[config.mk]
export PLATFORM = ihp-sg13g2
export DESIGN_NAME = seq_mean_divider
export DESIGN_NICKNAME = d
export VERILOG_FILES = /design/src/rtl/seq_mean_divider.sv
export SDC_FILE = /design/constraint.sdc
export NUM_CORES = 1
export LEC_CHECK = 0
export ABC_CLOCK_PERIOD_IN_PS = 1750
export BUFFER_PORTS_ARGS = -buffer_cell sg13g2_buf_2
export CAP_MARGIN = 40
export CORE_MARGIN = 17
export CORE_UTILIZATION = 58
export CTS_CLUSTER_DIAMETER = 100
export DETAILED_ROUTE_END_ITERATION = 6
export GPL_ROUTABILITY_DRIVEN = 1
export PLACE_DENSITY = 0.82
export SYNTH_ARGS = -nofsm -noshare
export SYNTH_HDL_FRONTEND = slang
export SYNTH_SLANG_ARGS = --single-unit
[constraint.sdc]
create_clock -name clk -period 1.75 [get_ports clk]
set_input_delay 0.0875 -clock clk [delete_from_list [all_inputs] [get_ports clk]]
set_output_delay 0.0875 -clock clk [all_outputs]
set_load 0.02 [all_outputs]
[src/rtl/seq_mean_divider.sv]
// Multi-cycle radix-2 restoring unsigned divider for cluster-mean computation.
// One quotient bit per enabled cycle; start/busy/done handshake with optional rounding.
module seq_mean_divider #(
  parameter int DIVIDEND_W = 20,
  parameter int DIVISOR_W  = 12,
  parameter int ROUND      = 0
) (
  input  logic                  clk,
  input  logic                  sclr,
  input  logic                  ce,
  input  logic                  en,
  input  logic                  start,
  input  logic [DIVIDEND_W-1:0] dividend,
  input  logic [DIVISOR_W-1:0]  divisor,
  output logic                  busy,
  output logic                  done,
  output logic [DIVIDEND_W-1:0] quotient,
  output logic [DIVISOR_W-1:0]  remainder,
  output logic                  div_by_zero
);

  localparam int CW = $clog2(DIVIDEND_W);

  typedef enum logic [1:0] {IDLE, CALC, FIN, DONE} state_t;

  state_t state, state_nx;

  logic                  adv;
  logic [CW-1:0]         cnt;
  logic [DIVIDEND_W-1:0] dvd;
  logic [DIVISOR_W-1:0]  dsr;
  logic [DIVISOR_W-1:0]  part;
  logic [DIVISOR_W:0]    trial;
  logic [DIVISOR_W-1:0]  diff;
  logic                  ge;
  logic                  rnd_up;
  logic [DIVIDEND_W-1:0] q_fin;

  assign adv   = ce & en;
  assign busy  = (state == CALC) || (state == FIN);
  assign done  = (state == DONE);

  // dvd shifts out dividend bits at the top and collects quotient bits at the bottom
  assign trial = {part, dvd[DIVIDEND_W-1]};
  assign ge    = trial >= {1'b0, dsr};
  assign diff  = trial[DIVISOR_W-1:0] - dsr;

  assign rnd_up = (ROUND != 0) && ({part, 1'b0} >= {1'b0, dsr});
  assign q_fin  = (rnd_up && !(&dvd)) ? dvd + DIVIDEND_W'(1) : dvd;

  always_comb begin
    state_nx = state;
    unique case (state)
      IDLE: if (start) state_nx = (divisor == '0) ? DONE : CALC;
      CALC: if (cnt == '0) state_nx = FIN;
      FIN:  state_nx = DONE;
      DONE: state_nx = IDLE;
      default: state_nx = IDLE;
    endcase
  end

  always_ff @(posedge clk) begin
    if (sclr) begin
      state <= IDLE;
    end else if (adv) begin
      state <= state_nx;
    end
  end

  always_ff @(posedge clk) begin
    if (sclr) begin
      cnt         <= '0;
      dvd         <= '0;
      dsr         <= '0;
      part        <= '0;
      quotient    <= '0;
      remainder   <= '0;
      div_by_zero <= 1'b0;
    end else if (adv) begin
      unique case (state)
        IDLE: begin
          if (start) begin
            if (divisor == '0) begin
              quotient    <= '1;
              remainder   <= '0;
              div_by_zero <= 1'b1;
            end else begin
              dvd  <= dividend;
              dsr  <= divisor;
              part <= '0;
              cnt  <= CW'(DIVIDEND_W - 1);
            end
          end
        end
        CALC: begin
          part <= ge ? diff : trial[DIVISOR_W-1:0];
          dvd  <= {dvd[DIVIDEND_W-2:0], ge};
          if (cnt != '0) cnt <= cnt - 1'b1;
        end
        FIN: begin
          quotient  <= q_fin;
          remainder <= part;
        end
        DONE: div_by_zero <= 1'b0;
        default: ;
      endcase
    end
  end

endmodule
# Yosys cells after proc, flatten, opt, wreduce, memory -nomap -nowiden

Cells that the tools add are included.

Input bits: 37
Output and inout port bits: 35
Logic and storage cells: 59
Flip-flop bits (word level): 84

$lt $le $gt $ge: 1
Bitwise gates (word level): 2
Equality and inequality tests: 8
Add/subtract/negate cells: 2
Reduce and logical (&&, ||, !) cells: 14
Muxes and demuxes: 24

Operator list:

| operator                                              | count |
|---|---|
| 2-to-1 mux 20 bit                                     | 4 |
| case mux 20 bit (2 select lines)                      | 2 |
| 2-to-1 mux 12 bit                                     | 5 |
| case mux 12 bit (2 select lines)                      | 2 |
| AND reduction 4 bit                                   | 4 |
| 2-to-1 mux 5 bit                                      | 3 |
| greater-or-equal comparator 13 x 12 -> 1 bit          | 1 |
| zero test 12 bit                                      | 1 |
| subtractor 12 bit                                     | 1 |
| case mux 5 bit (2 select lines)                       | 1 |
| case mux 2 bit (4 select lines)                       | 1 |
| 2-to-1 mux 2 bit                                      | 3 |
| inequality test 2 bit, second input constant          | 3 |
| nonzero test 2 bit                                    | 3 |
| zero test 5 bit                                       | 1 |
| AND reduction 5 bit                                   | 1 |
| nonzero test 5 bit                                    | 1 |
| subtractor 5 x 1 -> 5 bit, second input constant      | 1 |
| == test 2 bit, second input constant                  | 2 |
| inequality test 2 x 1 -> 1 bit, second input constant | 2 |
| AND reduction 3 bit                                   | 1 |
| == test 2 x 1 -> 1 bit, second input constant         | 1 |
| zero test 2 bit                                       | 1 |
| 2-to-1 mux 1 bit                                      | 2 |
| 4 further kinds                                       | 4 |

# Longest topological paths before layout

Gate-level depths: netlist of the first run.

Depth after elaboration: 4
Gate-level depth with buffers: 10
Mapped depth without buffers: 8

# Worst setup path before layout of the first run

OpenSTA, ideal clock, no wires.

Kind: register -> register
Start: reg part[4]
End: reg part[8]
Required time: 1.618 ns
Buffers on the path: 1
Path slack: 0.184 ns
Library setup time: 0.132 ns
Clock period less this slack: 1.566 ns
Arrival time: 1.434 ns
Stages on the path, launching flop included: 10
Cell sequence: dfrbpq_1 buf_16 nor2b_1 or2_1 a221oi_1 nor4_2 nor4_2 or3_2 or4_1 nand4_1

Longest elaborated chain between the ends: 3
Elaborated cells on any way between the ends: 4
Those cells by class: 1 x add/sub; 1 x order compare; 2 x mux

RTL lines:

| what                                                                                     | line   | source |
|---|---|---|
| start: declaration                                                                       | 32     | `logic [DIVISOR_W-1:0] part;` |
| start signal: assignment                                                                 | 96     | `part <= ge ? diff : trial[DIVISOR_W-1:0];` |
| subtractor 12 bit / greater-or-equal comparator 13 x 12 -> 1 bit (equally long branches) | 46, 45 |  |
| 2-to-1 mux 12 bit (*)                                                                    | 96     |  |
| case mux 12 bit (2 select lines) (*)                                                     | 80     | `unique case (state)` |

Every way passes the cells marked *; elsewhere a longest branch is shown, timed or not.
A chain may end at the register's enable or synchronous reset.

# Worst setup path in the final report of the first run

Start: reg dsr[0]
End: reg part[1]

Longest elaborated chain between the ends: 3
Elaborated cells on any way between the ends: 4
Those cells by class: 1 x add/sub; 1 x order compare; 2 x mux

RTL lines:

| what                                                                                     | line   | source |
|---|---|---|
| start: declaration                                                                       | 31     | `logic [DIVISOR_W-1:0] dsr;` |
| start signal: assignment                                                                 | 89     | `dsr <= divisor;` |
| subtractor 12 bit / greater-or-equal comparator 13 x 12 -> 1 bit (equally long branches) | 46, 45 |  |
| 2-to-1 mux 12 bit (*)                                                                    | 96     |  |
| case mux 12 bit (2 select lines) (*)                                                     | 80     |  |

Marked as above.

==> results of run 1 <==
[cell usage after synthesis (9+ instances only)]
library cell / number
a21oi_1: 23
a22oi_1: 13
and2_1: 9
buf_1: 33
dfrbpq_1: 84
inv_1: 11
mux2_1: 21
nand2_1: 55
nand2b_1: 11
nand3_1: 9
nor2_1: 116
nor2b_1: 15
nor3_1: 48
nor4_1: 12
o21ai_1: 29
xnor2_1: 9
[registers in the layout, summed over array words and instances, names as in the netlist]
| signal | count |
|---|---|
| dvd | 20 |
| quotient | 20 |
| dsr | 12 |
| part | 12 |
| remainder | 12 |
| cnt | 5 |
| state | 2 |
| div_by_zero | 1 |
[final timing paths]
| kind | end | start | slack (ns) | cells past startpoint |
|---|---|---|---|---|
| worst max-delay path | part[1]$_SDFFE_PP0P_ | dsr[0]$_SDFFE_PP0P_ | 0.06 | 10 |
| worst min-delay path | state[0]$_SDFFE_PP0P_ | start | 0.02 | 5 |
| worst max register to register | part[1]$_SDFFE_PP0P_ | dsr[0]$_SDFFE_PP0P_ | 0.06 | 10 |
| worst min register to register | quotient[16]$_SDFFE_PP0P_ | quotient[16]$_SDFFE_PP0P_ | 0.31 | 2 |
[power groups by stage]
stage	Clock [µW]	Sequential (µW)	Combinational (µW)
final	1210	2680	377
after global routing	1320	2680	416
after CTS	1240	2680	347
after detailed placement	0	2700	329
after global placement	0	2700	319
after floorplan	0	2700	246
[stage by stage]
stage	TNS (ns)	area, µm²	worst slack, ns
detailed placement	0	9860	0.0185
global route	-0.292	10600	-0.0584
floorplan	0	9290	0.184
global placement	0	9860	0.147
CTS	0	10500	0.0289
finish	0	10600	0.0578
[metal layers]
layer	GRT usage, %	part of all wire, %	up-vias
Metal3	14.7	43	159
Metal4	0.242	5.6	5
Metal2	24.3	51	1926
Metal1	-	-	2276
Metal5	0	0.28	-
[kinds of logic after synthesis]
family / count (synthesis)
AND/OR/NAND/NOR: 305
flip-flops: 84
AO/OA/AOI/OAI: 77
buffers and inverters: 57
multiplexers: 21
XOR/XNOR: 16
other: 1
[worst reg2reg max path, stage delays in order, from the launching register on]
cell      delay, ns
dfrbpq_1       0.21
nor2b_2        0.15
a221oi_1       0.09
buf_2          0.12
o21ai_1        0.18
a21oi_2        0.13
nor4_2         0.23
buf_1          0.16
nor4_1         0.07
xnor2_1        0.11
o21ai_1        0.11
[final cells by class]
| class | count | area share, % |
|---|---|---|
| sequential | 84 | 38.8 |
| multi-input combinational | 419 | 37.6 |
| timing repair buffer | 139 | 12.6 |
| tie | 84 | 5.75 |
| clock buffer | 17 | 3.70 |
| inverter | 12 | 0.890 |
| clock inverter | 12 | 0.616 |
[timing repair]
action                                  4_1_cts  5_1_grt
setup buffers                                 0        8
hold buffers                                 12        0
resized for setup                             0        2
pin swaps                                     2        6
endpoints found under the setup margin        1       12
endpoints found under the hold margin        12        0
==> results.toml, run 1 <==
[run_status]
status = "complete, but fails checks"
violations = "fanout limit"

[sta]
worst_pin_slew_ns = 0.478
relSlewSlack_pct = 80.9
hold_viol_final = 0
setup_viol = 0
clock_skew_ns = 0.00415
max_freq_ghz = 0.591
fanout_violations = 1
holdWs_ns = 0.0234
slew_violations = 0
min_period_ns = 1.69
period_share_pct = 96.7

[power_and_ir_drop]
seqPwrFrac_pct = 62.9
leakage_uw = 0.287
switching_share_pct = 17.1
power_frac_comb_pct = 8.8
power_uw = 4260
pwr-share-clk_pct = 28.3
power.switching_uw = 728
powerDensity_nw_per_um2 = 402
ir_drop_mv = 7.43
p_int_uw = 3530

[critical_path]
crit_path_start_kind = "flop"
path_cells = "nor2b_2 > a221oi_1 > buf_2 > o21ai_1 > a21oi_2 > nor4_2 > buf_1 > nor4_1 > xnor2_1 > o21ai_1"
crit_buf_inv = 2
worstSetupPathType = "flop to flop"
arrival_ns = 1.89
crit_path_max_fanout = 5
crit_family = "compound AO/OA/AOI/OAI gates"
critical-path-max-stage-delay_ns = 0.23
path_common_cell = "o21ai_1"
cp-end-kind = "flop"
cp_slowest_cell = "nor4_2"
cp_data_required_time_ns = 1.94

[cells_and_area]
final_common_cell = "nor2_1"
final_cell_mix = "nor2_1, tiehi, dfrbpq_1"
drive_gt1_share_pct = 14.2
final_nets = 794
final_util_pct = 74.2
fill_cells = 669
antennaDiodeCount = 0
multi_input_comb_area_um2 = 3980
syn_to_final_growth_pct = 22.0
area.sequential_um2 = 4120
final_cell_count_no_fill = 767

[routing]
drc = 0
wl_metal2_um = 8510
wl_metal4_um = 934
routed_via_density = 5.69
finalWirelength_um = 16700
vias = 4366
drt_iter0_markers = 245
firstDrtPassIters = 4
wire_per_inst_um = 21.7
antenna_left = 0
wl_metal3_um = 7190

[cts]
cts_tree = "built"
h-tree-depth = 4
clock_path_buffers = 2
clk_latency_ns = 0.33
cts_inserted_buffers = 17
path_clk_slew_ns = 0.04
cts.sinks = 84
root_buffer = "buf_4"

[synthesis]
ys_top_cells_by_area = "dfrbpq_1, nor2_1, nor3_1"
yosysWarnings = 1
netlist_area_um2 = 8690
synth_cell_types = 36
avgSynthCellArea_um2 = 15.5
yosys.area.top_type = "dfrbpq_1"
synth-simple-area-share_pct = 29.8
synth-seq-cells = 84
synth_comb_area_leader = "simple AND/OR/NAND/NOR gates"
ys.flop_type = "dfrbpq_1"
ys_seq_area_share_pct = 47.4
synth_cells = 561
synthMuxAreaShare_pct = 4.38
yosysTopAreaCellShare_pct = 47.4
synth_compound_area_share_pct = 8.93
synthXorXnorAreaFrac_pct = 2.67

[floorplan]
n_tap_cell = 0
die_h_um = 156
rows = 31
coreArea_um2 = 14300
dieWidth_um = 156
initial_core_util_pct = 60.8
die-area_um2 = 24500
ioPinCount = 72

[worst_hold_path]
hp-class = "primary input to flop"

[global_routing]
grt_max_degree = 17
overflow = 0
grt_use_total_pct = 9.55
antenna_found_initial = 0
grt_pass1_vias = 4407
grt_pass1_wl_um = 27200

[flow_run]
maxCapViolations = 0

[placement]
numPlacedInstances = 718
io_buffers = 71
place_hpwl_um = 13000
place.gp.congestion = 0.507
Note: power is estimated with default switching activity, not from simulation.
==> inputs of run 2 (changes only) <==
CELL_PAD_IN_SITES_DETAIL_PLACEMENT = 1   (was unset)
CELL_PAD_IN_SITES_GLOBAL_PLACEMENT = 2   (was unset)
CORE_UTILIZATION = 38   (was 58)
==> results.toml, run 2 (synthesis gave the netlist of run 1 again) <==
[run_status]
status = "complete, but fails checks"
violations = "fanout limit"

[sta]
fanout_violations = 1
period_share_pct = 94.5
hold_viol_final = 0
worst_pin_slew_ns = 0.477
max_freq_ghz = 0.605
setup_viol = 0
relSlewSlack_pct = 81.0
min_period_ns = 1.65
slew_violations = 0
clock_skew_ns = 0.00615

[placement]
numPlacedInstances = 726
io_buffers = 71
place_hpwl_um = 14500
place.gp.congestion = 0.496

[critical_path]
worstSetupPathType = "flop to flop"
arrival_ns = 1.83
cp_data_required_time_ns = 1.92
crit_path_start_kind = "flop"
crit_path_max_fanout = 8
cp-end-kind = "flop"

[cells_and_area]
final_util_pct = 49.4
final_cell_count_no_fill = 777
final_common_cell = "nor2_1"
final_nets = 804
fill_cells = 1566
syn_to_final_growth_pct = 26.4
antennaDiodeCount = 0
drive_gt1_share_pct = 14.5
top_regs = "dvd: 20 flops, quotient: 20 flops"
final_cell_mix = "nor2_1, tiehi, dfrbpq_1"

[floorplan]
ioPinCount = 72
dieWidth_um = 185
n_tap_cell = 0
coreArea_um2 = 22200
die_h_um = 185
die-area_um2 = 34300
initial_core_util_pct = 39.1
rows = 39

[routing]
finalWirelength_um = 18300
firstDrtPassIters = 4
antenna_left = 0
drc = 0
wire_per_inst_um = 23.5
vias = 4222
drt_iter0_markers = 167
routed_via_density = 5.43

[cts]
clock_path_buffers = 2
h-tree-depth = 4
cts_inserted_buffers = 17
path_clk_slew_ns = 0.03
cts.sinks = 84
root_buffer = "buf_8"
cts_tree = "built"
clk_latency_ns = 0.30

[flow_run]
maxCapViolations = 0

[global_routing]
grt_pass1_wl_um = 29300
overflow = 0
grt_pass1_vias = 4611
antenna_found_initial = 0
grt_max_degree = 17
grt_use_total_pct = 7.48

[power_and_ir_drop]
powerDensity_nw_per_um2 = 464
leakage_uw = 0.689
ir_drop_mv = 7.17
power_uw = 5090

[worst_hold_path]
hp-class = "primary input to flop"
run 2: cell count changes in the layout (fill, tap and decap cells not counted):
cell	change
buf_1	+7
buf_16	+16
buf_2	+8
buf_4	-2
buf_8	-19
nand2b_1	-1
nand2b_2	+1
nor3_1	+1
nor3_2	-1
nor4_1	-1
nor4_2	+1
run 2: per-stage QoR:
step                      hold WS (ns)  TNS [ns]  worst slack [ns]  area, µm²
after global placement           0.273         0            0.0772       9860
after floorplan                  0.193         0             0.184       9290
final                           0.0593         0            0.0962      11000
after detailed placement         0.276    -0.109           -0.0330       9860
after global routing            0.0657   -0.0706           -0.0217      11000
after CTS                       0.0575         0            0.0285      10900
run 2: power by group:
group / internal [µW] / total (µW) / switching [µW]
Combinational: 173 / 385 / 212
Sequential: 2660 / 2680 / 25.4
Clock: 1390 / 2030 / 636
Total: 4220 / 5090 / 874
run 2: area by class of cell:
type	instances	area [µm²]	area share [%]
clock buffer	17	749	6.82
clock inverter	12	65.3	0.595
inverter	12	94.3	0.859
multi-input combinational	419	3990	36.4
sequential	84	4120	37.5
tie	84	610	5.55
timing repair buffer	149	1350	12.3
run 2: critical path: stages, from the launching register on:
cell      delay, ns
dfrbpq_1       0.20
nor2b_2        0.14
a221oi_1       0.09
buf_2          0.12
o21ai_1        0.20
a21oi_2        0.14
nor4_2         0.17
buf_2          0.16
nor3_2         0.05
buf_8          0.11
o21ai_1        0.08
a21oi_1        0.07
run 2: layer usage:
| layer | wire [µm] | part of all wire [%] | vias up | global-route usage (%) |
|---|---|---|---|---|
| Metal3 | 8600 | 47 | 34 | 12.5 |
| Metal4 | 179 | 0.98 | 0 | 0 |
| Metal2 | 9520 | 52 | 1881 | 17.9 |
| Metal1 | - | - | 2307 | - |
| Metal5 | 0 | 0 | - | 0 |
run 2: what timing repair did:
item	CTS	global route
pin swaps	2	6
resized for setup	0	4
hold endpoints to repair	12	0
endpoints found under the setup margin	3	12
setup buffers	0	10
gates cloned	0	0
hold buffers	12	0
run 2: final timing paths:
| kind | start | to | slack (ns) | depth (start not counted) |
|---|---|---|---|---|
| worst max register to register | dsr[0]$_SDFFE_PP0P_ | dvd[0]$_SDFFE_PP0P_ | 0.1 | 11 |
| worst min register to register | quotient[16]$_SDFFE_PP0P_ | quotient[16]$_SDFFE_PP0P_ | 0.31 | 2 |
| worst max-delay path | dsr[0]$_SDFFE_PP0P_ | dvd[0]$_SDFFE_PP0P_ | 0.1 | 11 |
| worst min-delay path | start | state[0]$_SDFFE_PP0P_ | 0.06 | 5 |
==> inputs of run 3 (changes only) <==
CORE_ASPECT_RATIO = 0.75   (was unset)
CTS_CLUSTER_DIAMETER = 30   (was 100)
==> results.toml, run 3 (synthesis gave the netlist of run 1 again) <==
[power_and_ir_drop]
powerDensity_nw_per_um2 = 463
leakage_uw = 0.693
ir_drop_mv = 11.9
power_uw = 5100

[sta]
slew_violations = 0
min_period_ns = 1.64
max_freq_ghz = 0.611
period_share_pct = 93.6
relSlewSlack_pct = 85.6
clock_skew_ns = 0.00649
worst_pin_slew_ns = 0.360
hold_viol_final = 0
setup_viol = 0
fanout_violations = 1
holdWs_ns = 0.0740

[routing]
wire_per_inst_um = 25.3
finalWirelength_um = 19700
firstDrtPassIters = 4
drt_iter0_markers = 149
antenna_left = 0
vias = 4285
drc = 0
routed_via_density = 5.51

[placement]
place_hpwl_um = 15200
io_buffers = 71
place.gp.congestion = 0.491
placed_area_um2 = 9870
numPlacedInstances = 725

[cells_and_area]
final_common_cell = "nor2_1"
drive_gt1_share_pct = 15.4
top_regs = "dvd: 20 flops, quotient: 20 flops"
final_nets = 805
final_cell_count_no_fill = 778
fill_cells = 1597
syn_to_final_growth_pct = 26.9
final_cell_area_um2 = 11000
antennaDiodeCount = 0
final_cell_mix = "nor2_1, tiehi, dfrbpq_1"
final_util_pct = 49.3

[critical_path]
worstSetupPathType = "flop to flop"
crit_path_start_kind = "flop"
crit_buf_inv = 3
critical-path-max-stage-delay_ns = 0.23
crit_family = "simple AND/OR/NAND/NOR gates"
path_common_cell = "buf_2"
arrival_ns = 1.81
cp_data_required_time_ns = 1.92
crit_path_max_fanout = 5
path_cells = "nor2b_2 > a221oi_1 > buf_2 > o21ai_1 > buf_2 > a21oi_2 > nor4_2 > buf_2 > nor4_1 > xnor2_1 > o21ai_1"
cp_slowest_cell = "nor4_2"
cp-end-kind = "flop"

[cts]
path_clk_slew_ns = 0.03
clock_path_buffers = 2
h-tree-depth = 4
clk_latency_ns = 0.30
root_buffer = "buf_8"
cts.sinks = 84
cts_inserted_buffers = 17
cts_tree = "built"

[floorplan]
die_h_um = 165
initial_core_util_pct = 38.8
rows = 34
die-area_um2 = 34400
n_tap_cell = 0
ioPinCount = 72
coreArea_um2 = 22400
dieWidth_um = 209

[flow_run]
maxCapViolations = 0

[worst_hold_path]
hp-class = "primary input to flop"

[run_status]
status = "complete, but fails checks"
violations = "fanout limit"

[global_routing]
grt_max_degree = 17
grt_pass1_wl_um = 31400
overflow = 0
grt_pass1_vias = 4712
grt_use_total_pct = 7.98
antenna_found_initial = 0
-- run 3: cell type report --
class / instances / area, µm² / share of cell area (%)
sequential: 84 / 4120 / 37.3
multi-input combinational: 419 / 4020 / 36.4
timing repair buffer: 150 / 1380 / 12.5
clock buffer: 17 / 749 / 6.79
tie: 84 / 610 / 5.53
inverter: 12 / 94.3 / 0.855
clock inverter: 12 / 65.3 / 0.592
-- run 3: routing by layer --
layer | share of wire, % | wire, µm | track usage [%]
Metal4 | 1.3 | 252 | 0
Metal2 | 54 | 10700 | 19.6
Metal3 | 45 | 8770 | 13.1
Metal5 | 0.086 | 17 | 0
-- run 3: worst register-to-register path, stage by stage, from the launching register on --
cell and delay [ns]:
dfrbpq_1 0.20, nor2b_2 0.13, a221oi_1 0.08, buf_2 0.12
o21ai_1 0.10, buf_2 0.12, a21oi_2 0.09, nor4_2 0.23
buf_2 0.16, nor4_1 0.07, xnor2_1 0.12, o21ai_1 0.09
-- run 3: worst paths after layout --
kind / startpoint / end / slack [ns] / cells past startpoint
max: dsr[0]$_SDFFE_PP0P_ / part[1]$_SDFFE_PP0P_ / 0.11 / 11
min: start / state[0]$_SDFFE_PP0P_ / 0.07 / 5
max reg2reg: dsr[0]$_SDFFE_PP0P_ / part[1]$_SDFFE_PP0P_ / 0.11 / 11
min reg2reg: quotient[15]$_SDFFE_PP0P_ / quotient[15]$_SDFFE_PP0P_ / 0.31 / 2
-- run 3: per-stage QoR --
step,TNS [ns],setup WS [ns]
3_3_place_gp,0,0.0627
3_5_place_dp,-0.0467,-0.0391
6_report,0,0.113
4_1_cts,0,0.00525
2_1_floorplan,0,0.184
5_1_grt,-0.119,-0.0362
-- run 3: repair_timing --
item | 4_1_cts | 5_1_grt
setup buffers | 3 | 9
endpoints found under the setup margin | 10 | 20
cloned | 0 | 0
pin swaps | 3 | 8
hold buffers | 12 | 0
gates resized for setup | 0 | 7
endpoints found under the hold margin | 12 | 0
-- run 3: power by group --
group | internal [µW] | total [µW] | switching, µW
Sequential | 2660 | 2680 | 28.6
Combinational | 174 | 390 | 215
Clock | 1390 | 2030 | 641
